The PDK used here is IHP SG13G2 with a modified .lib file: the timing, capacitance and power values were changed, while the .lef, .gds and wire RC files are unchanged. All results below are for the modified .lib, and differ from what the original PDK gives.

`config.mk`:
```
export PLATFORM = ihp-sg13g2
export DESIGN_NAME = intersection_ctrl
export DESIGN_NICKNAME = d
export VERILOG_FILES = /design/src/rtl/intersection_ctrl.sv
export SDC_FILE = /design/constraint.sdc
export NUM_CORES = 1
export LEC_CHECK = 0
export BUFFER_PORTS_ARGS = -buffer_cell sg13g2_buf_2
export CORE_MARGIN = 20
export CORE_UTILIZATION = 25
export CTS_CLUSTER_DIAMETER = 200
export DETAILED_ROUTE_END_ITERATION = 12
export LIB_FILES = /design/modified/sg13g2_stdcell_typ_1p20V_25C.lib
export PLACE_DENSITY = 0.45
export SLEW_MARGIN = 20
export SYNTH_ARGS = -nofsm -noshare
export SYNTH_HDL_FRONTEND = slang
export SYNTH_SLANG_ARGS = --single-unit
```
`constraint.sdc`:
```
create_clock -name clk -period 5.31 [get_ports clk]
set_input_delay 1.062 -clock clk [delete_from_list [all_inputs] [get_ports clk]]
set_output_delay 1.062 -clock clk [all_outputs]
set_load 0.1 [all_outputs]
```
`src/rtl/intersection_ctrl.sv`:
```
// Two-way intersection phase controller: NS/EW go phases separated by all-red clearance, with emergency preemption.
// Define INTERSECTION_PED_REQ_EN to build the pedestrian early-termination logic.
module intersection_ctrl #(
  parameter int PHASE_LEN  = 34,
  parameter int ALLRED_LEN = 2,
  parameter int MIN_GREEN  = 10
) (
  input  logic       clk,
  input  logic       reset_n,
  input  logic       i_enable,
  input  logic       i_ped_req,
  input  logic       i_emg_req,
  input  logic       i_emg_dir,
  output logic       o_start,
  output logic       o_flag_ns,
  output logic       o_flag_ew,
  output logic       o_allred,
  output logic       o_ped_ack,
  output logic [2:0] o_state,
  output logic [6:0] o_phase_cnt
);

  typedef enum logic [2:0] {
    S_IDLE   = 3'd0,
    S_NS_GO  = 3'd1,
    S_EW_GO  = 3'd2,
    S_ALLRED = 3'd3,
    S_EMG    = 3'd4
  } state_e;

  typedef enum logic [1:0] {
    T_NS  = 2'd0,
    T_EW  = 2'd1,
    T_EMG = 2'd2
  } tgt_e;

  localparam logic [6:0] PHASE_LAST  = 7'(PHASE_LEN - 1);
  localparam logic [6:0] ALLRED_LAST = 7'(ALLRED_LEN - 1);
  localparam logic [6:0] CNT_MAX     = 7'd127;

  state_e     state_q, state_d;
  tgt_e       tgt_q, tgt_d;
  tgt_e       allred_tgt_s;
  logic       dir_q, dir_d;
  logic [6:0] cnt_q, cnt_d;
  logic       start_q, start_d;
  logic       flag_ns_q, flag_ns_d;
  logic       flag_ew_q, flag_ew_d;
  logic       allred_q, allred_d;
  logic       ped_term_s;

  // An emergency request seen during clearance overrides the pending target immediately.
  assign allred_tgt_s = i_emg_req ? T_EMG : tgt_q;

  // Next-state, clearance target and emergency direction selection.
  always_comb begin
    state_d = state_q;
    tgt_d   = tgt_q;
    dir_d   = dir_q;
    if (!i_enable) begin
      state_d = S_IDLE;
      tgt_d   = T_NS;
    end else begin
      case (state_q)
        S_IDLE: begin
          state_d = S_NS_GO;
        end
        S_NS_GO, S_EW_GO: begin
          // Emergency outranks both phase expiry and pedestrian termination.
          if (i_emg_req) begin
            state_d = S_ALLRED;
            tgt_d   = T_EMG;
          end else if ((cnt_q == PHASE_LAST) || ped_term_s) begin
            state_d = S_ALLRED;
            tgt_d   = (state_q == S_NS_GO) ? T_EW : T_NS;
          end else begin
            state_d = state_q;
          end
        end
        S_ALLRED: begin
          tgt_d = allred_tgt_s;
          if (cnt_q == ALLRED_LAST) begin
            case (allred_tgt_s)
              T_NS:    state_d = S_NS_GO;
              T_EW:    state_d = S_EW_GO;
              T_EMG: begin
                state_d = S_EMG;
                dir_d   = i_emg_dir;
              end
              default: state_d = S_NS_GO;
            endcase
          end else begin
            state_d = S_ALLRED;
          end
        end
        S_EMG: begin
          if (!i_emg_req) begin
            state_d = S_ALLRED;
            tgt_d   = dir_q ? T_NS : T_EW;
          end else begin
            state_d = S_EMG;
          end
        end
        default: begin
          state_d = S_IDLE;
        end
      endcase
    end
  end

  // Phase counter restarts on any state change and saturates otherwise.
  always_comb begin
    cnt_d = cnt_q;
    if (state_d != state_q) begin
      cnt_d = 7'd0;
    end else if (cnt_q == CNT_MAX) begin
      cnt_d = CNT_MAX;
    end else begin
      cnt_d = cnt_q + 7'd1;
    end
  end

  // Lamp-unit outputs decoded from the upcoming state so they register alongside it.
  always_comb begin
    start_d   = 1'b0;
    flag_ns_d = 1'b0;
    flag_ew_d = 1'b0;
    allred_d  = 1'b0;
    case (state_d)
      S_NS_GO: begin
        start_d   = 1'b1;
        flag_ns_d = 1'b1;
      end
      S_EW_GO: begin
        start_d   = 1'b1;
        flag_ew_d = 1'b1;
      end
      S_EMG: begin
        start_d   = 1'b1;
        flag_ns_d = ~dir_d;
        flag_ew_d = dir_d;
      end
      S_ALLRED: begin
        allred_d = 1'b1;
      end
      default: begin
        start_d = 1'b0;
      end
    endcase
  end

  // State, counter and output registers.
  always_ff @(posedge clk) begin
    if (!reset_n) begin
      state_q   <= S_IDLE;
      tgt_q     <= T_NS;
      dir_q     <= 1'b0;
      cnt_q     <= 7'd0;
      start_q   <= 1'b0;
      flag_ns_q <= 1'b0;
      flag_ew_q <= 1'b0;
      allred_q  <= 1'b0;
    end else begin
      state_q   <= state_d;
      tgt_q     <= tgt_d;
      dir_q     <= dir_d;
      cnt_q     <= cnt_d;
      start_q   <= start_d;
      flag_ns_q <= flag_ns_d;
      flag_ew_q <= flag_ew_d;
      allred_q  <= allred_d;
    end
  end

`ifdef INTERSECTION_PED_REQ_EN
  localparam logic [6:0] MIN_LAST = 7'(MIN_GREEN - 1);

  logic ped_latch_q, ped_latch_d;
  logic ped_ack_q, ped_ack_d;
  logic enter_go_s;

  // The ack cycle is excluded so a still-set latch cannot cut the new phase short.
  assign ped_term_s = ped_latch_q && !ped_ack_q && (cnt_q >= MIN_LAST);
  assign enter_go_s = ((state_d == S_NS_GO) || (state_d == S_EW_GO)) && (state_d != state_q);

  // Pedestrian latch and acknowledge; a fresh request wins over the clear.
  always_comb begin
    ped_latch_d = ped_latch_q;
    ped_ack_d   = 1'b0;
    if (!i_enable) begin
      ped_latch_d = 1'b0;
      ped_ack_d   = 1'b0;
    end else begin
      ped_ack_d = enter_go_s && ped_latch_q;
      if (i_ped_req) begin
        ped_latch_d = 1'b1;
      end else if (ped_ack_q) begin
        ped_latch_d = 1'b0;
      end else begin
        ped_latch_d = ped_latch_q;
      end
    end
  end

  // Pedestrian registers.
  always_ff @(posedge clk) begin
    if (!reset_n) begin
      ped_latch_q <= 1'b0;
      ped_ack_q   <= 1'b0;
    end else begin
      ped_latch_q <= ped_latch_d;
      ped_ack_q   <= ped_ack_d;
    end
  end

  assign o_ped_ack = ped_ack_q;
`else
  logic unused_ped_s;

  assign unused_ped_s = i_ped_req;
  assign ped_term_s   = 1'b0;
  assign o_ped_ack    = 1'b0;
`endif

  assign o_start     = start_q;
  assign o_flag_ns   = flag_ns_q;
  assign o_flag_ew   = flag_ew_q;
  assign o_allred    = allred_q;
  assign o_state     = state_q;
  assign o_phase_cnt = cnt_q;

endmodule
```
`ihp-sg13g2_excerpts/config.mk`:
```
# Some lines of ihp-sg13g2/config.mk
# A value set with ?= is a default, which the design's own settings replace.
export DONT_USE_CELLS += \
sg13g2_lgcp_1 \
sg13g2_sighold \
sg13g2_slgcp_1 \
sg13g2_dfrbp_2
export IO_PLACER_V ?= Metal2
export IO_PLACER_H ?= Metal3
export MIN_ROUTING_LAYER    ?= Metal2
export MAX_ROUTING_LAYER    ?= Metal5
```
`ihp-sg13g2_excerpts/tech.lef`:
```
# Some lines of ihp-sg13g2/lef/sg13g2_tech.lef
LAYER Metal2
  TYPE ROUTING ;
  DIRECTION VERTICAL ;
  PITCH 0.48 ;
  WIDTH 0.20 ;
END Metal2
LAYER Metal3
  TYPE ROUTING ;
  DIRECTION HORIZONTAL ;
  PITCH 0.42 ;
  WIDTH 0.20 ;
END Metal3
LAYER Metal4
  TYPE ROUTING ;
  DIRECTION VERTICAL ;
  PITCH 0.48 ;
  WIDTH 0.20 ;
END Metal4
LAYER Metal5
  TYPE ROUTING ;
  DIRECTION HORIZONTAL ;
  PITCH 0.42 ;
  WIDTH 0.20 ;
END Metal5
# Some lines of ihp-sg13g2/lef/sg13g2_stdcell.lef
SITE CoreSite
  CLASS CORE ;
  SIZE 0.48 BY 3.78 ;
END CoreSite
```
`ihp-sg13g2_excerpts/setRC.tcl`:
```
# Some lines of ihp-sg13g2/setRC.tcl
# Resistance in kohm and capacitance in pF, per um of wire. Final timing uses extracted values instead.
set_layer_rc -layer Metal2 -resistance 2.53519E-03 -capacitance 1.69121E-04
set_layer_rc -layer Metal3 -resistance 1.54329E-03 -capacitance 1.82832E-04
set_layer_rc -layer Metal4 -resistance 6.31424E-04 -capacitance 1.66454E-04
set_layer_rc -layer Metal5 -resistance 6.84051E-04 -capacitance 8.57431E-05
set_wire_rc -signal -resistance 2.07259E-03 -capacitance 1.73072E-04
set_wire_rc -clock -resistance 2.48603E-03 -capacitance 1.44812E-04
```
`ihp-sg13g2_excerpts/modified/cells.lib`:
```
/* Modified .lib (not the original IHP SG13G2 values) */
/* Excerpt of the modified library that the flow read. Cells: for some kinds of gate, the type with
   the most instances after synthesis (run 1). It also covers part of the worst setup path after
   synthesis (run 1). Delay tables are given for some arcs of that path, cut to the rows and columns
   near its slews and loads. Where several tables fit an arc's edges, the slowest sets its delay;
   tables that set no delay on this path are left out. Further tables are examples, with their first
   few index points only. Everything else is left out. */
/* /design/modified/sg13g2_stdcell_typ_1p20V_25C.lib (modified) */
library (sg13g2_stdcell_typ_1p20V_25C) {
  delay_model : table_lookup;
  capacitive_load_unit (1,pf);
  leakage_power_unit : "1pW";
  time_unit : "1ns";
  voltage_unit : "1V";
  nom_voltage : 1.2;
  power_lut_template (POWER_7x7ds1) {
    variable_1 : input_transition_time;
    variable_2 : total_output_net_capacitance;
  }
  lu_table_template (TIMING_DELAY_7x7ds1) {
    variable_1 : input_net_transition;
    variable_2 : total_output_net_capacitance;
  }
  power_lut_template (passive_POWER_7x1ds1) {
    variable_1 : input_transition_time;
  }
  cell (sg13g2_a21oi_1) {
    area : 9.072;
    cell_leakage_power : 67.5414;
    pin (Y) {
      direction : "output";
      function : "!((A1*A2)+B1)";
      internal_power () {
        related_pin : "B1";
        rise_power (POWER_7x7ds1) {
          index_1 ("0.0186, 0.0966");
          index_2 ("0.001, 0.0234");
          values ( \
            "0.00218273, 0.00261823", \
            "0.00212488, 0.00237601" \
          );
        }
      }
    }
    pin (A1) {
      direction : "input";
      capacitance : 0.00418935;
      rise_capacitance : 0.00415043;
      fall_capacitance : 0.00422827;
    }
    pin (A2) {
      direction : "input";
      capacitance : 0.00423879;
      rise_capacitance : 0.00430319;
      fall_capacitance : 0.00417439;
    }
    pin (B1) {
      direction : "input";
      capacitance : 0.00400082;
      rise_capacitance : 0.00409883;
      fall_capacitance : 0.00390283;
    }
  }
  cell (sg13g2_a22oi_1) {
    area : 10.8486;
    pin (Y) {
      direction : "output";
      function : "!((A1*A2)+(B1*B2))";
      timing () {
        related_pin : "B1";
        timing_sense : negative_unate;
        timing_type : combinational;
        when : "(A1 * !A2)";
        cell_rise (TIMING_DELAY_7x7ds1) {
          index_1 ("0.0186, 0.0966, 0.174");
          index_2 ("0.001, 0.0234, 0.039");
          values ( \
            "0.0678445, 0.225249, 0.332588", \
            "0.104236, 0.26802, 0.375691", \
            "0.129059, 0.308964, 0.417504" \
          );
        }
      }
    }
    pin (A1) {
      direction : "input";
      capacitance : 0.00431402;
      rise_capacitance : 0.00428199;
      fall_capacitance : 0.00434604;
    }
    pin (A2) {
      direction : "input";
      capacitance : 0.00430301;
      rise_capacitance : 0.00437441;
      fall_capacitance : 0.00423162;
    }
    pin (B1) {
      direction : "input";
      capacitance : 0.00422264;
      rise_capacitance : 0.00441332;
      fall_capacitance : 0.00403197;
    }
    pin (B2) {
      direction : "input";
      capacitance : 0.00419139;
      rise_capacitance : 0.00427952;
      fall_capacitance : 0.00410328;
    }
  }
  cell (sg13g2_and2_1) {
    area : 9.072;
    cell_leakage_power : 145.867;
    pin (X) {
      direction : "output";
      function : "(A*B)";
      timing () {
        related_pin : "A";
        timing_sense : positive_unate;
        timing_type : combinational;
        cell_rise (TIMING_DELAY_7x7ds1) {
          index_1 ("0.0186, 0.0966");
          index_2 ("0.001, 0.0234");
          values ( \
            "0.078894, 0.160748", \
            "0.1172, 0.200212" \
          );
        }
      }
    }
    pin (A) {
      direction : "input";
      capacitance : 0.0031782;
      rise_capacitance : 0.00318046;
      fall_capacitance : 0.00317593;
    }
    pin (B) {
      direction : "input";
      capacitance : 0.00317015;
      rise_capacitance : 0.00323687;
      fall_capacitance : 0.00310343;
    }
  }
  cell (sg13g2_buf_1) {
    area : 7.2576;
    cell_leakage_power : 68.3965;
    pin (X) {
      direction : "output";
      function : "A";
    }
    pin (A) {
      direction : "input";
      capacitance : 0.00258026;
      rise_capacitance : 0.00261371;
      fall_capacitance : 0.00254682;
    }
  }
  cell (sg13g2_buf_2) {
    area : 9.072;
    pin (X) {
      direction : "output";
      function : "A";
      timing () {
        related_pin : "A";
        timing_sense : positive_unate;
        timing_type : combinational;
        cell_rise (TIMING_DELAY_7x7ds1) {
          index_1 ("0.0186, 0.0966, 0.174");
          index_2 ("0.001, 0.0468");
          values ( \
            "0.0588717, 0.132512", \
            "0.0981838, 0.172959", \
            "0.12362, 0.19995" \
          );
        }
      }
    }
    pin (A) {
      direction : "input";
      capacitance : 0.00298596;
      rise_capacitance : 0.00303582;
      fall_capacitance : 0.00293609;
    }
  }
  cell (sg13g2_dfrbpq_1) {
    area : 48.9888;
    cell_leakage_power : 306.31;
    pin (Q) {
      direction : "output";
      function : "IQ";
      timing () {
        related_pin : "CLK";
        timing_sense : non_unate;
        timing_type : rising_edge;
        cell_rise (TIMING_DELAY_7x7ds1) {
          index_1 ("0.0186, 0.0966, 0.174");
          index_2 ("0.001, 0.0234");
          values ( \
            "0.156312, 0.221556", \
            "0.193883, 0.259702", \
            "0.219552, 0.28525" \
          );
        }
      }
    }
    pin (CLK) {
      direction : "input";
      capacitance : 0.00420991;
      rise_capacitance : 0.00451341;
      fall_capacitance : 0.00385583;
      internal_power () {
        rise_power (passive_POWER_7x1ds1) {
          index_1 ("0.0186, 0.0966");
          values ( \
            "0.00673855, 0.0065029" \
          );
        }
      }
    }
    pin (D) {
      direction : "input";
      capacitance : 0.00215782;
      rise_capacitance : 0.00214249;
      fall_capacitance : 0.00217317;
    }
    pin (RESET_B) {
      direction : "input";
      capacitance : 0.00773172;
      rise_capacitance : 0.00774682;
      fall_capacitance : 0.00771914;
    }
    ff (IQ,IQN) {
      clear : "RESET_B'";
      clocked_on : "CLK";
      next_state : "D";
    }
  }
  cell (sg13g2_inv_1) {
    area : 5.4432;
    cell_leakage_power : 49.7725;
    pin (Y) {
      direction : "output";
      function : "!(A)";
      timing () {
        related_pin : "A";
        timing_sense : negative_unate;
        timing_type : combinational;
        cell_rise (TIMING_DELAY_7x7ds1) {
          index_1 ("0.0186, 0.0966, 0.174");
          index_2 ("0.001, 0.0234, 0.039");
          values ( \
            "0.0224155, 0.0925376, 0.139669", \
            "0.0434184, 0.138843, 0.187853", \
            "0.0539106, 0.175523, 0.230248" \
          );
        }
      }
    }
    pin (A) {
      direction : "input";
      capacitance : 0.00326889;
      rise_capacitance : 0.00332789;
      fall_capacitance : 0.00320991;
    }
  }
  cell (sg13g2_mux2_1) {
    area : 18.144;
    cell_leakage_power : 147.803;
    pin (X) {
      direction : "output";
      function : "(!S*A0)+(S*A1)";
      timing () {
        related_pin : "A0";
        timing_sense : positive_unate;
        timing_type : combinational;
        cell_rise (TIMING_DELAY_7x7ds1) {
          index_1 ("0.0186, 0.0966");
          index_2 ("0.001, 0.0234, 0.039");
          values ( \
            "0.0894269, 0.169364, 0.21961", \
            "0.129626, 0.209939, 0.260294" \
          );
        }
      }
    }
    pin (A0) {
      direction : "input";
      capacitance : 0.00328105;
      rise_capacitance : 0.00333115;
      fall_capacitance : 0.00323093;
    }
    pin (A1) {
      direction : "input";
      capacitance : 0.00340384;
      rise_capacitance : 0.00345374;
      fall_capacitance : 0.00335394;
    }
    pin (S) {
      direction : "input";
      capacitance : 0.00595937;
      rise_capacitance : 0.00601398;
      fall_capacitance : 0.00590476;
    }
  }
  cell (sg13g2_nand2_1) {
    area : 7.2576;
    cell_leakage_power : 76.3709;
    pin (Y) {
      direction : "output";
      function : "!(A*B)";
    }
    pin (A) {
      direction : "input";
      capacitance : 0.00320338;
      rise_capacitance : 0.00324968;
      fall_capacitance : 0.00315708;
    }
    pin (B) {
      direction : "input";
      capacitance : 0.00330571;
      rise_capacitance : 0.00343659;
      fall_capacitance : 0.00317482;
    }
  }
  cell (sg13g2_nand2b_1) {
    area : 9.072;
    pin (Y) {
      direction : "output";
      function : "!(!A_N*B)";
      timing () {
        related_pin : "A_N";
        timing_sense : positive_unate;
        timing_type : combinational;
        cell_rise (TIMING_DELAY_7x7ds1) {
          index_1 ("0.0186, 0.0966");
          index_2 ("0.001, 0.0234");
          values ( \
            "0.097929, 0.221018", \
            "0.160629, 0.284792" \
          );
        }
      }
    }
    pin (A_N) {
      direction : "input";
      capacitance : 0.00248882;
      rise_capacitance : 0.00252203;
      fall_capacitance : 0.00245561;
    }
    pin (B) {
      direction : "input";
      capacitance : 0.00335816;
      rise_capacitance : 0.00348952;
      fall_capacitance : 0.00322681;
    }
  }
  cell (sg13g2_nor2_1) {
    area : 7.2576;
    cell_leakage_power : 59.7049;
    pin (Y) {
      direction : "output";
      function : "!(A+B)";
      timing () {
        related_pin : "A";
        timing_sense : negative_unate;
        timing_type : combinational;
        cell_rise (TIMING_DELAY_7x7ds1) {
          index_1 ("0.0186, 0.0966");
          index_2 ("0.001, 0.0234, 0.039");
          values ( \
            "0.0494985, 0.204042, 0.309981", \
            "0.0774205, 0.240767, 0.347063" \
          );
        }
      }
    }
    pin (A) {
      direction : "input";
      capacitance : 0.00383126;
      rise_capacitance : 0.00379535;
      fall_capacitance : 0.00386717;
    }
    pin (B) {
      direction : "input";
      capacitance : 0.00367802;
      rise_capacitance : 0.00377089;
      fall_capacitance : 0.00358513;
    }
  }
  cell (sg13g2_o21ai_1) {
    area : 9.072;
    cell_leakage_power : 134.238;
    pin (Y) {
      direction : "output";
      function : "!((A1+A2)*B1)";
      timing () {
        related_pin : "A1";
        timing_sense : negative_unate;
        timing_type : combinational;
        cell_fall (TIMING_DELAY_7x7ds1) {
          index_1 ("0.174, 0.3294");
          index_2 ("0.001, 0.0234");
          values ( \
            "0.163593, 0.375462", \
            "0.202875, 0.463279" \
          );
        }
      }
      timing () {
        related_pin : "B1";
        timing_sense : negative_unate;
        timing_type : combinational;
        when : "(!A1 * A2)";
        cell_rise (TIMING_DELAY_7x7ds1) {
          index_1 ("0.0186, 0.0966");
          index_2 ("0.001, 0.0234, 0.039");
          values ( \
            "0.0477046, 0.189031, 0.284195", \
            "0.0909854, 0.268006, 0.365239" \
          );
        }
      }
      internal_power () {
        related_pin : "B1";
        rise_power (POWER_7x7ds1) {
          index_1 ("0.0186, 0.0966, 0.174");
          index_2 ("0.001, 0.0234, 0.039");
          values ( \
            "0.0014327, 0.00186716, 0.00186071", \
            "0.00130295, 0.00166749, 0.00170045", \
            "0.00142839, 0.00154511, 0.00166046" \
          );
        }
      }
    }
    pin (A1) {
      direction : "input";
      capacitance : 0.00414701;
      rise_capacitance : 0.00426094;
      fall_capacitance : 0.00403307;
    }
    pin (A2) {
      direction : "input";
      capacitance : 0.00410894;
      rise_capacitance : 0.00433887;
      fall_capacitance : 0.003879;
    }
    pin (B1) {
      direction : "input";
      capacitance : 0.00394784;
      rise_capacitance : 0.00405853;
      fall_capacitance : 0.00383716;
    }
  }
  cell (sg13g2_or3_1) {
    area : 12.7008;
    pin (X) {
      direction : "output";
      function : "(A+B+C)";
      timing () {
        related_pin : "B";
        timing_sense : positive_unate;
        timing_type : combinational;
        cell_fall (TIMING_DELAY_7x7ds1) {
          index_1 ("0.174, 0.3294, 0.6408");
          index_2 ("0.001, 0.0234");
          values ( \
            "0.28347, 0.40641", \
            "0.334634, 0.462896", \
            "0.405258, 0.544371" \
          );
        }
      }
    }
    pin (A) {
      direction : "input";
      capacitance : 0.00394323;
      rise_capacitance : 0.00395931;
      fall_capacitance : 0.00392716;
    }
    pin (B) {
      direction : "input";
      capacitance : 0.003842;
      rise_capacitance : 0.00389786;
      fall_capacitance : 0.00378614;
    }
    pin (C) {
      direction : "input";
      capacitance : 0.00365268;
      rise_capacitance : 0.00379907;
      fall_capacitance : 0.00350631;
    }
  }
  cell (sg13g2_or4_2) {
    area : 16.3296;
    cell_leakage_power : 113.957;
    pin (X) {
      direction : "output";
      function : "(A+B+C+D)";
    }
    pin (A) {
      direction : "input";
      capacitance : 0.00390324;
      rise_capacitance : 0.00391947;
      fall_capacitance : 0.00388699;
    }
    pin (B) {
      direction : "input";
      capacitance : 0.0037926;
      rise_capacitance : 0.0038414;
      fall_capacitance : 0.00374379;
    }
    pin (C) {
      direction : "input";
      capacitance : 0.00374452;
      rise_capacitance : 0.00381857;
      fall_capacitance : 0.00367047;
    }
    pin (D) {
      direction : "input";
      capacitance : 0.00361465;
      rise_capacitance : 0.00377445;
      fall_capacitance : 0.00345487;
    }
  }
  cell (sg13g2_tiehi) {
    area : 7.2576;
    cell_leakage_power : 44.1302;
    pin (L_HI) {
      direction : "output";
      function : "1";
    }
  }
  cell (sg13g2_xnor2_1) {
    area : 14.5152;
    cell_leakage_power : 208.401;
    pin (Y) {
      direction : "output";
      function : "!(A^B)";
      timing () {
        related_pin : "A";
        timing_sense : non_unate;
        timing_type : combinational;
        cell_rise (TIMING_DELAY_7x7ds1) {
          index_1 ("0.0186, 0.0966");
          index_2 ("0.001, 0.0234");
          values ( \
            "0.0603797, 0.206921", \
            "0.090951, 0.242627" \
          );
        }
      }
    }
    pin (A) {
      direction : "input";
      capacitance : 0.00764563;
      rise_capacitance : 0.00769077;
      fall_capacitance : 0.0076005;
    }
    pin (B) {
      direction : "input";
      capacitance : 0.0069201;
      rise_capacitance : 0.00694907;
      fall_capacitance : 0.00689113;
    }
  }
}
```
# results with the modified .lib
Use of the excerpt's cells after synthesis (run 1)
instances and area
  library cell                   number  area of all instances (um^2)
  dfrbpq_1                       17      832.8
  o21ai_1                        16      145.2
  nor2_1                         13      94.3
  a21oi_1                        12      108.9
  nand2_1                        11      79.8
  inv_1                          11      59.9
  nand2b_1                       6       54.4
  and2_1                         4       36.3
  a22oi_1                        3       32.5
  xnor2_1                        2       29.0
  buf_1                          2       14.5
  mux2_1                         1       18.1
  or4_2                          1       16.3
  or3_1                          1       12.7
  buf_2                          1       9.1
  tiehi                          1       7.3
  types not in the excerpt (22)  43      504.4
  all cells                      145     2055.6

Slew, load and delay along the worst setup path after synthesis (run 1)
No wires, ideal clock.

launch
  kind = input -> register
  input arrival = 1.0620 ns

arc by arc
  library cell  timing arc  transitions   input transition (ns)  load capacitance (pF)  arc delay (ns)
  buf_2         A -> X      rise -> rise  0.0000                 0.0358                 0.1052
  nand2b_1      A_N -> Y    rise -> rise  0.0865                 0.0129                 0.2184
  o21ai_1       A1 -> Y     rise -> fall  0.2347                 0.0040                 0.2102
  a22oi_1       B1 -> Y     fall -> rise  0.1255                 0.0034                 0.1320
  nand3_1       C -> Y      rise -> fall  0.1007                 0.0176                 0.3549
  or3_1         B -> X      fall -> fall  0.3356                 0.0038                 0.3523
  o21ai_1       B1 -> Y     fall -> rise  0.0686                 0.0021                 0.0838

at the end point
  arrival = 2.5189 ns
  data required time = 5.1564 ns
  slack = 2.6375 ns

# results with the modified .lib
==> results of run 1 <==
## Yosys cell counts (3+ instances only)
cell / number
nor3_1: 4
inv_1: 11
dfrbpq_1: 17
nor2_1: 13
o21ai_1: 16
a21oi_1: 12
nand3_1: 6
nand2_1: 11
nand2b_1: 6
and2_1: 4
a221oi_1: 3
nor4_1: 6
nand3b_1: 3
a22oi_1: 3
## per-layer routing
layer / global-route usage [%] / up-vias
Metal5: 0 / -
Metal4: 0 / 0
Metal3: 5.38 / 18
Metal2: 8.80 / 496
Metal1: - / 590
## per-stage QoR
stage                     util [%]  setup WS (ns)  hold slack [ns]  power (mW)  instance area [um^2]
after floorplan                  -           2.64            0.337       0.137                  2170
after global placement        29.6           2.43            0.377       0.143                  2320
after detailed placement      29.6           2.41            0.371       0.143                  2320
after CTS                     31.1           2.63            0.387       0.237                  2440
after global routing          31.1           2.50            0.417       0.244                  2440
final                         31.1           2.61            0.389       0.233                  2440
## worst max-delay path by stage
stage,start,endpoint,slack (ns),depth (start not counted)
2_1_floorplan,i_emg_req,o_flag_ns,2.64,7
3_3_place_gp,i_emg_req,o_flag_ns,2.43,8
3_5_place_dp,i_emg_req,o_flag_ns,2.41,8
4_1_cts,i_emg_req,o_flag_ns,2.63,8
5_1_grt,i_emg_req,o_flag_ns,2.50,8
6_report,i_emg_req,o_flag_ns,2.61,8
## state kept, by name, summed over array words and instances, names as in the netlist
name,count
o_flag_ew,1
o_state,3
dir_q,1
tgt_q,2
o_allred,1
o_start,1
o_flag_ns,1
o_phase_cnt,7
## tightest hold or removal path, stage by stage, from the launching register on
cell and delay [ns]:
dfrbpq_1 0.22, inv_1 0.05, a221oi_1 0.08
## power by group
group / internal, mW / switching, mW
clock: 0.0505 / 0.0404
sequential: 0.107 / 0.00212
combinational: 0.00666 / 0.0256
total: 0.164 / 0.0681
## cell type report
class | instances | area (um^2) | area share [%]
clock buffer | 8 | 116 | 4.76
inverter | 12 | 67.1 | 2.75
multi-input combinational | 109 | 1080 | 44.2
sequential | 17 | 833 | 34.1
tie | 18 | 131 | 5.35
timing repair buffer | 25 | 214 | 8.77
## logic make-up (layout without fill, tap and decap cells)
kind of cell,Yosys count,in the layout,share of synthesized area (%)
AO/OA/AOI/OAI,36,36,17.3
XOR/XNOR,3,3,2.12
buffers and inverters,17,45,6.27
flip-flops,17,17,40.5
multiplexers,1,1,0.883
other,2,18,0.706
AND/OR/NAND/NOR,69,69,32.2
==> reports/qor.txt, run 1 <==
CTS sink cnt = 17
Top Ports = 21
Largest net degree at the start of global routing = 9
Final hold viol count = 0
Crit Path Category = in -> reg
Commonest non-fill, non-tap cells in the layout = buf_2, dfrbpq_1, tiehi, o21ai_1, nor2_1
Crit-path cells = buf_2 > buf_1 > nand3b_1 > o21ai_1 > a22oi_1 > nand3_1 > or3_1 > o21ai_1
DRT Metal2 WL = 2.34 mm
Worst Hold Endpoint = tgt_q[1]
CTS tree = done
Critical path fanouts, max = 8
Diodes inserted = 0
Post-Syn Area = 2060 um^2
Post-synthesis cell type count = 38
Syn Inst Count = 145
Detailed Place HPWL = 3.32 mm
Fillers = 549
Slew HR = 75.1%
Yosys top cell area share = 40.5%
Clock Skews = 0.00314 ns
DR WL/cell = 22.2 um
Initial antenna violation count = 0
Metal3 wire len = 1.79 mm
RSZ-0062 raised after global routing = false
# DRC = 0
Initial drt markers = 49
TritonRoute pass-1 iters = 4
Vias = 1104
Crit Reg-Reg Startpoint = o_state[0]
Total setup buffers inserted after CTS = 0
Final slew viol count = 0
Post-synthesis sequential area ratio = 40.5%
Die ar. = 17100 um^2
Hold-fix buffers, CTS = 0
Highest Clock Rate = 371 MHz
Most common flop cell mapped by yosys = dfrbpq_1
Worst-Skew Late Latency = 0.20 ns
Final period utilization = 50.8%
Post-synthesis area per instance = 14.2 um^2
Fin cells = 189
Final setup viols = 0
WP data arrival = 2.74 ns
GRT Util Overall = 3.44%
Min Tclk post-route = 2.70 ns
Area grow syn2layout = 18.7%
CP max stage delay = 0.47 ns
Seq cells post-synth = 17
Die Span X = 131 um
Pwr Density = 95.4 nW/um^2
CTS buffer count = 5
YS warnings = 1
CP startpoint kind = primary input
Leakage power = 259 nW
FP Rows = 23
CTS resizes = 0
Congestion Overflow GR = 0
First-pass GRT wire length = 6.62 mm
Placed insts = 181
WL final = 4.20 mm
DRT antenna net count = 0
PortBufs = 18
Routability cong. = 0.483
Worst R2R Path Depth = 8
Chip Height = 131 um
Core area = 7850 um^2
# Taps = 0
Initial core utilization = 26.2%
Pin slew with the least headroom to its limit = 0.626 ns
Hold path startpoint = tgt_q[1]
DR top layer = Metal4
Worst-path clk slew = 0.05 ns
RR Endpoint = o_phase_cnt[5]
CP max-delay cell = nand3_1
Synth area leaders = dfrbpq_1, o21ai_1, a21oi_1, nor2_1, nand2_1
Setup TNS = 0 ns
Type of the worst min-delay path = reg -> reg
Max Cap Viol = 0
Cell family with most CP delay = simple AND/OR/NAND/NOR gates
Most numerous cell on the critical path = o21ai_1
Maximum vdd drop = 0.000775 V
Metal4 WL post-DR = 74 um
Final nets = 194
Required time worst endpoint = 5.35 ns
Crit path buf inv count = 2
Share of post-route cells with drive strength above 1 = 18.0%
Via/cell ratio = 5.84
Area leader, netlist = dfrbpq_1
Root buffer cell = buf_4
Vias in the first global route = 1106
Max-fanout violation count = 0
Most common cell after layout, fill and taps aside = buf_2
# H-tree levels = 2
Worst Hold Depth = 2
Run status = finished, final reports clean
Critical Path End Type = flop
Clock tree buffer depth = 2
R2r setup slk = 3.16 ns
Power figures use the tool's default switching activity.
==> inputs of run 2 (changes only) <==
- ABC_AREA: unset -> 1
- PLACE_DENSITY: 0.45 -> 0.46
- clock period: 5.31 -> 2.8 ns (I/O delays scaled with it)
# results with the modified .lib
==> reports/qor.txt, run 2 <==
Run status = finished, final reports clean (unchanged)
Final setup viols = 0 (unchanged)
Comb pwr share = 13.3% (was 13.9%)
Congestion Overflow GR = 0 (unchanged)
CTS buffer count = 5 (unchanged)
Total power = 0.441 mW (was 0.233 mW)
Post-synthesis sequential area ratio = 43.9% (was 40.5%)
DRT antenna net count = 0 (unchanged)
Post-synthesis cell type count = 23 (was 38)
Via/cell ratio = 4.91 (was 5.84)
Syn Inst Count = 143 (was 145)
Vias in the first global route = 956 (was 1106)
Initial drt markers = 25 (was 49)
CP max-delay cell = nand2_2 (was nand3_1)
Hold-fix buffers, CTS = 0 (unchanged)
CTS sink cnt = 17 (unchanged)
Synth cell count leaders = inv_1, nor2_1, dfrbpq_1 (was dfrbpq_1, o21ai_1, nor2_1)
Worst-path clk slew = 0.05 ns (about the same)
# H-tree levels = 2 (unchanged)
Sequential share of power = 47.4% (was 47.0%)
Diodes inserted = 0 (unchanged)
Slew HR = 85.0% (was 75.1%)
Pwr Density = 193 nW/um^2 (was 95.4 nW/um^2)
Die ar. = 16200 um^2 (was 17100 um^2)
Seq cells post-synth = 17 (unchanged)
Type of the worst min-delay path = reg -> reg (unchanged)
Worst-Skew Late Latency = 0.21 ns (was 0.20 ns)
Max Cap Viol = 0 (unchanged)
Min Tclk post-route = 1.95 ns
Post-synthesis area per instance = 13.3 um^2 (was 14.2 um^2)
Required time worst endpoint = 2.86 ns (was 5.35 ns)
CTS tree = done (unchanged)
Core area = 7220 um^2 (was 7850 um^2)
Chip Height = 127 um (was 131 um)
Die Span X = 127 um (was 131 um)
Clock tree buffer depth = 2 (unchanged)
Maximum vdd drop = 0.00142 V (was 0.000775 V)
Final nets = 189 (was 194)
RSZ-0062 raised after global routing = false (unchanged)
Max-fanout violation count = 0 (unchanged)
TritonRoute pass-1 iters = 4 (unchanged)
DR WL/cell = 18.5 um (was 22.2 um)
Int Power = 0.311 mW (was 0.164 mW)
Area grow syn2layout = 20.5% (was 18.7%)
Hold WS = 0.361 ns (was 0.389 ns)
Most common cell in the netlist = inv_1 (was dfrbpq_1)
WP data arrival = 2.01 ns (was 2.74 ns)
# Taps = 0 (unchanged)
Root buffer cell = buf_4 (unchanged)
First-pass GRT wire length = 5.52 mm (was 6.62 mm)
Synth area leaders = dfrbpq_1, nor2_1, inv_1, a21oi_1, nor3_1 (was dfrbpq_1, o21ai_1, a21oi_1, nor2_1, nand2_1)
Post-Syn Area = 1900 um^2 (was 2060 um^2)
Metal4 WL post-DR = 4 um (was 74 um)
Highest Clock Rate = 512 MHz
Total setup buffers inserted after CTS = 0 (unchanged)
CP max stage delay = 0.25 ns (was 0.47 ns)
Area leader, netlist = dfrbpq_1 (unchanged)
Net Sw Frac = 29.4% (was 29.3%)
Setup TNS = 0 ns (unchanged)
GRT Util Overall = 3.17% (was 3.44%)
Final core utilization = 31.6% (was 31.1%)
CP startpoint kind = primary input (unchanged)
Initial core utilization = 26.2% (about the same)
Final slew viol count = 0 (unchanged)
Top Ports = 21 (unchanged)
Leakage power = 234 nW (was 259 nW)
Clock Skews = 0.00277 ns (was 0.00314 ns)
Critical path fanouts, max = 7 (was 8)
Initial antenna violation count = 0 (unchanged)
Largest net degree at the start of global routing = 8 (was 9)
FP Rows = 22 (was 23)
Largest register FFs = 7 (unchanged)
YS warnings = 1 (unchanged)
Crit Path Category = in -> reg (unchanged)
Final hold viol count = 0 (unchanged)
Final period utilization = 69.7%
Crit-path cells = buf_2 > inv_1 > a21oi_1 > nor2_1 > inv_1 > a21oi_2 > nor2b_2 > inv_2 > nor2_2 > nor3_2 > nor2b_2 > nand2_2 > nor3_1 (was buf_2 > buf_1 > nand3b_1 > o21ai_1 > a22oi_1 > nand3_1 > or3_1 > o21ai_1)
Most common cell after layout, fill and taps aside = inv_1 (was buf_2)
Routability cong. = 0.493 (was 0.483)
CTS resizes = 0 (unchanged)
Clk pwr share = 39.4% (was 39.2%)
PortBufs = 18 (unchanged)
Net Sw Power = 0.129 mW (was 0.0681 mW)
Metal3 wire len = 1.56 mm (was 1.79 mm)
Share of post-route cells with drive strength above 1 = 26.1% (was 18.0%)
Vias = 903 (was 1104)
Yosys top cell area share = 43.9% (was 40.5%)
DRT Metal2 WL = 1.84 mm (was 2.34 mm)
Detailed Place HPWL = 2.74 mm (was 3.32 mm)
Critical Path End Type = flop (unchanged)
# DRC = 0 (unchanged)
Commonest non-fill, non-tap cells in the layout = inv_1, nor2_1, buf_2, dfrbpq_1, tiehi (was buf_2, dfrbpq_1, tiehi, o21ai_1, nor2_1)
WL final = 3.41 mm (was 4.20 mm)
Most common flop cell mapped by yosys = dfrbpq_1 (unchanged)
Pin slew with the least headroom to its limit = 0.375 ns (was 0.626 ns)
## run 2: cell count changes in the layout (fill, tap and decap cells not counted), moves of 7 or more
cell and change:
nand2_1 -9, buf_1 -7, inv_1 +21, o21ai_1 -15, nor2_1 +16, nor3_1 +9
## run 2: power by group through the flow
stage / combinational [mW] / clock (mW) / sequential (mW)
floorplan: 0.0290 / 0 / 0.229
global placement: 0.0588 / 0 / 0.212
detailed placement: 0.0591 / 0 / 0.212
CTS: 0.0592 / 0.181 / 0.209
global route: 0.0639 / 0.190 / 0.209
finish: 0.0585 / 0.173 / 0.209
## run 2: stage by stage
stage,cells,cell area (um^2),setup WS [ns]
after floorplan,159,2010,0.896
after global placement,176,2170,0.641
after detailed placement,176,2170,0.599
after CTS,184,2280,0.836
after global routing,184,2280,0.695
final,184,2280,0.847
## run 2: worst paths after layout
| check | from | to | slack, ns | depth (start not counted) |
|---|---|---|---|---|
| worst max-delay path | i_emg_req | o_phase_cnt[2] | 0.85 | 13 |
| worst min-delay path | tgt_q[1] | tgt_q[1] | 0.36 | 2 |
| worst max register to register | o_phase_cnt[0] | o_phase_cnt[2] | 0.98 | 12 |
| worst min register to register | tgt_q[1] | tgt_q[1] | 0.36 | 2 |
## run 2: cell type report
class / count / area [um^2]
timing repair buffer: 18 / 163
fill: 513 / 4940
sequential: 17 / 833
inverter: 37 / 214
tie: 18 / 131
clock buffer: 8 / 116
multi-input combinational: 86 / 827
## run 2: logic make-up after synthesis
family / share of synthesized area (%)
and+or+nand+nor: 31.3
xor gates and xnor gates: 0.766
other: 0.766
AOI/OAI and AO/OA: 11.6
buffers and inverters: 11.7
DFF: 43.9
## run 2: per-layer routing
layer   part of all wire, %  GRT usage, %
Metal5                    0             0
Metal4                 0.12             0
Metal3                   46          5.28
Metal2                   54          7.69
## run 2: critical path, delay by kind of cell
family,cells,cell delay [ns]
buffers and inverters,4,0.30
and+or+nand+nor,7,0.92
AOI/OAI and AO/OA,2,0.23
==> inputs of run 3 (changes only) <==
- ABC_AREA: 1 -> 0
- PLACE_DENSITY: 0.46 -> 0.45
- clock period: 2.8 -> 2 ns (I/O delays scaled with it)
# results with the modified .lib
==> reports/qor.txt, run 3 (synthesized netlist as in run 1, its figures left out) <==
Run status = finished, final reports clean (unchanged)
Initial drt markers = 80 (was 25)
Worst Hold Depth = 2 (unchanged)
GRT Util Overall = 3.62% (was 3.17%)
Root buffer cell = buf_4 (unchanged)
Initial antenna violation count = 0 (unchanged)
R2r setup slk = 0.08 ns (was 0.98 ns)
# Taps = 0 (unchanged)
CP max stage delay = 0.50 ns (was 0.25 ns)
Metal3 wire len = 2.01 mm (was 1.56 mm)
Initial core utilization = 26.2% (about the same)
Die ar. = 17100 um^2 (was 16200 um^2)
Diodes inserted = 0 (unchanged)
WP data arrival = 1.97 ns (was 2.01 ns)
WL final = 4.21 mm (was 3.41 mm)
Crit Reg-Reg Startpoint = o_phase_cnt[4] (was o_phase_cnt[0])
Worst-Skew Late Latency = 0.21 ns (about the same)
Worst-path clk slew = 0.05 ns (about the same)
PortBufs = 18 (unchanged)
Worst Hold Endpoint = o_phase_cnt[6] (was tgt_q[1])
Pin slew with the least headroom to its limit = 0.266 ns (was 0.375 ns)
Die Span X = 131 um (was 127 um)
DR WL/cell = 20.8 um (was 18.5 um)
Min Tclk post-route = 1.92 ns
Final worst slack = 0.0825 ns (was 0.847 ns)
Final setup viols = 0 (unchanged)
CP startpoint kind = flop (was primary input)
Hold-fix buffers, CTS = 0 (unchanged)
Vias in the first global route = 1215 (was 956)
CTS sink cnt = 17 (unchanged)
Crit-path cells = or4_2 > or4_1 > a21oi_1 > a221oi_1 > buf_2 > or3_1 > o21ai_1 (was buf_2 > inv_1 > a21oi_1 > nor2_1 > inv_1 > a21oi_2 > nor2b_2 > inv_2 > nor2_2 > nor3_2 > nor2b_2 > nand2_2 > nor3_1)
Routability cong. = 0.508 (was 0.493)
RR Endpoint = o_flag_ns (was o_phase_cnt[2])
Type of the worst min-delay path = reg -> reg (unchanged)
Final slew viol count = 0 (unchanged)
# H-tree levels = 2 (unchanged)
Post-route cell area = 2570 um^2 (was 2280 um^2)
Share of post-route cells with drive strength above 1 = 23.2% (was 26.1%)
Metal4 WL post-DR = 99 um (was 4 um)
First-pass GRT wire length = 7.12 mm (was 5.52 mm)
Via/cell ratio = 5.82 (was 4.91)
CTS buffer count = 5 (unchanged)
FP Rows = 23 (was 22)
Max Cap Viol = 0 (unchanged)
Chip Height = 131 um (was 127 um)
Critical Path End Type = flop (unchanged)
Commonest non-fill, non-tap cells in the layout = buf_2, tiehi, o21ai_1, buf_1 (was inv_1, nor2_1, buf_2, dfrbpq_1, tiehi)
Clock Skews = 0.00594 ns (was 0.00277 ns)
Detailed Place HPWL = 3.37 mm (was 2.74 mm)
# DRC = 0 (unchanged)
Highest Clock Rate = 522 MHz
Area grow syn2layout = 24.9% (was 20.5%)
Post-placement cell area = 2430 um^2 (was 2170 um^2)
Top Ports = 21 (unchanged)
Crit Path Category = reg -> reg (was in -> reg)
Final period utilization = 95.9%
Slew HR = 89.4% (was 85.0%)
CTS tree = done (unchanged)
Largest net degree at the start of global routing = 9 (was 8)
Required time worst endpoint = 2.06 ns (was 2.86 ns)
Largest register FFs = 7 (unchanged)
Setup Slack @ Placement = 0.0858 ns (was 0.599 ns)
Hold path startpoint = o_phase_cnt[6] (was tgt_q[1])
Vias = 1181 (was 903)
Congestion Overflow GR = 0 (unchanged)
Pwr Density = 243 nW/um^2 (was 193 nW/um^2)
TritonRoute pass-1 iters = 4 (unchanged)
Most common cell after layout, fill and taps aside = buf_2 (was inv_1)
Final core utilization = 32.7% (was 31.6%)
CP max-delay cell = or4_2 (was nand2_2)
DRT antenna net count = 0 (unchanged)
Final nets = 208 (was 189)
Max-fanout violation count = 0 (unchanged)
Critical path fanouts, max = 5 (was 7)
RSZ-0062 raised after global routing = false (unchanged)
Core area = 7850 um^2 (was 7220 um^2)
Final hold viol count = 0 (unchanged)
Leakage power = 253 nW (was 234 nW)
Worst R2R Path Depth = 7 (was 12)
Maximum vdd drop = 0.00173 V (was 0.00142 V)
Clock tree buffer depth = 2 (unchanged)
DRT Metal2 WL = 2.11 mm (was 1.84 mm)
-- run 3: cell types whose count changed in the layout (fill, tap and decap cells not counted), moves of 7 or more --
cell	previous run	this run
nor2_1	29	12
nor3_1	13	4
dfrbpq_2	0	7
o21ai_1	1	16
inv_1	32	11
nand2_1	2	11
dfrbpq_1	17	10
buf_1	0	16
-- run 3: layout make-up --
cell class                      instances  area, um^2
Sequential cell                        17         846
Multi-Input combinational cell        109        1080
Inverter                               12        67.1
Tie cell                               18         131
Clock buffer                            8         116
Timing Repair Buffer                   39         325
Fill cell                             551        5280
-- run 3: layer usage --
metal,GRT usage (%),vias to the layer above,part of all wire (%)
Metal3,6.09,24,48
Metal1,-,621,-
Metal5,0,-,0
Metal4,0,0,2.3
Metal2,8.69,536,50
-- run 3: worst max-delay path, delay by kind of cell, from the launching register on --
| family | cells | cell delay, ns |
|---|---|---|
| buf+inv | 1 | 0.14 |
| flops | 1 | 0.22 |
| simple gates | 3 | 1.10 |
| compound gates | 3 | 0.30 |
-- run 3: how the worst max path moves through the flow --
stage | startpoint | to | slack [ns]
after floorplan | o_phase_cnt[4] | o_flag_ew | -0.04
after global placement | i_emg_req | o_flag_ew | 0.11
after CTS | o_phase_cnt[4] | o_flag_ns | 0.09
after detailed placement | i_emg_req | o_flag_ns | 0.09
final | o_phase_cnt[4] | o_flag_ns | 0.08
after global routing | o_phase_cnt[4] | o_start | 0.005
-- run 3: repair_timing --
action                                  in CTS  in global routing
setup buffers                                0                  2
gates resized for setup                      0                  1
endpoints found under the setup margin       0                  3
-- run 3: per-stage QoR --
step / power (mW) / hold WS (ns) / TNS (ns) / cells
floorplan: 0.364 / 0.337 / -0.0359 / 161
finish: 0.625 / 0.369 / 0 / 203
CTS: 0.634 / 0.374 / 0 / 201
detailed placement: 0.384 / 0.360 / 0 / 193
global route: 0.660 / 0.370 / 0 / 203
global placement: 0.385 / 0.357 / 0 / 193
-- run 3: power by group --
part	internal (mW)	switching [mW]	total (mW)
clock network	0.134	0.110	0.244
registers	0.285	0.00599	0.291
logic	0.0209	0.0682	0.0892
total	0.440	0.184	0.625
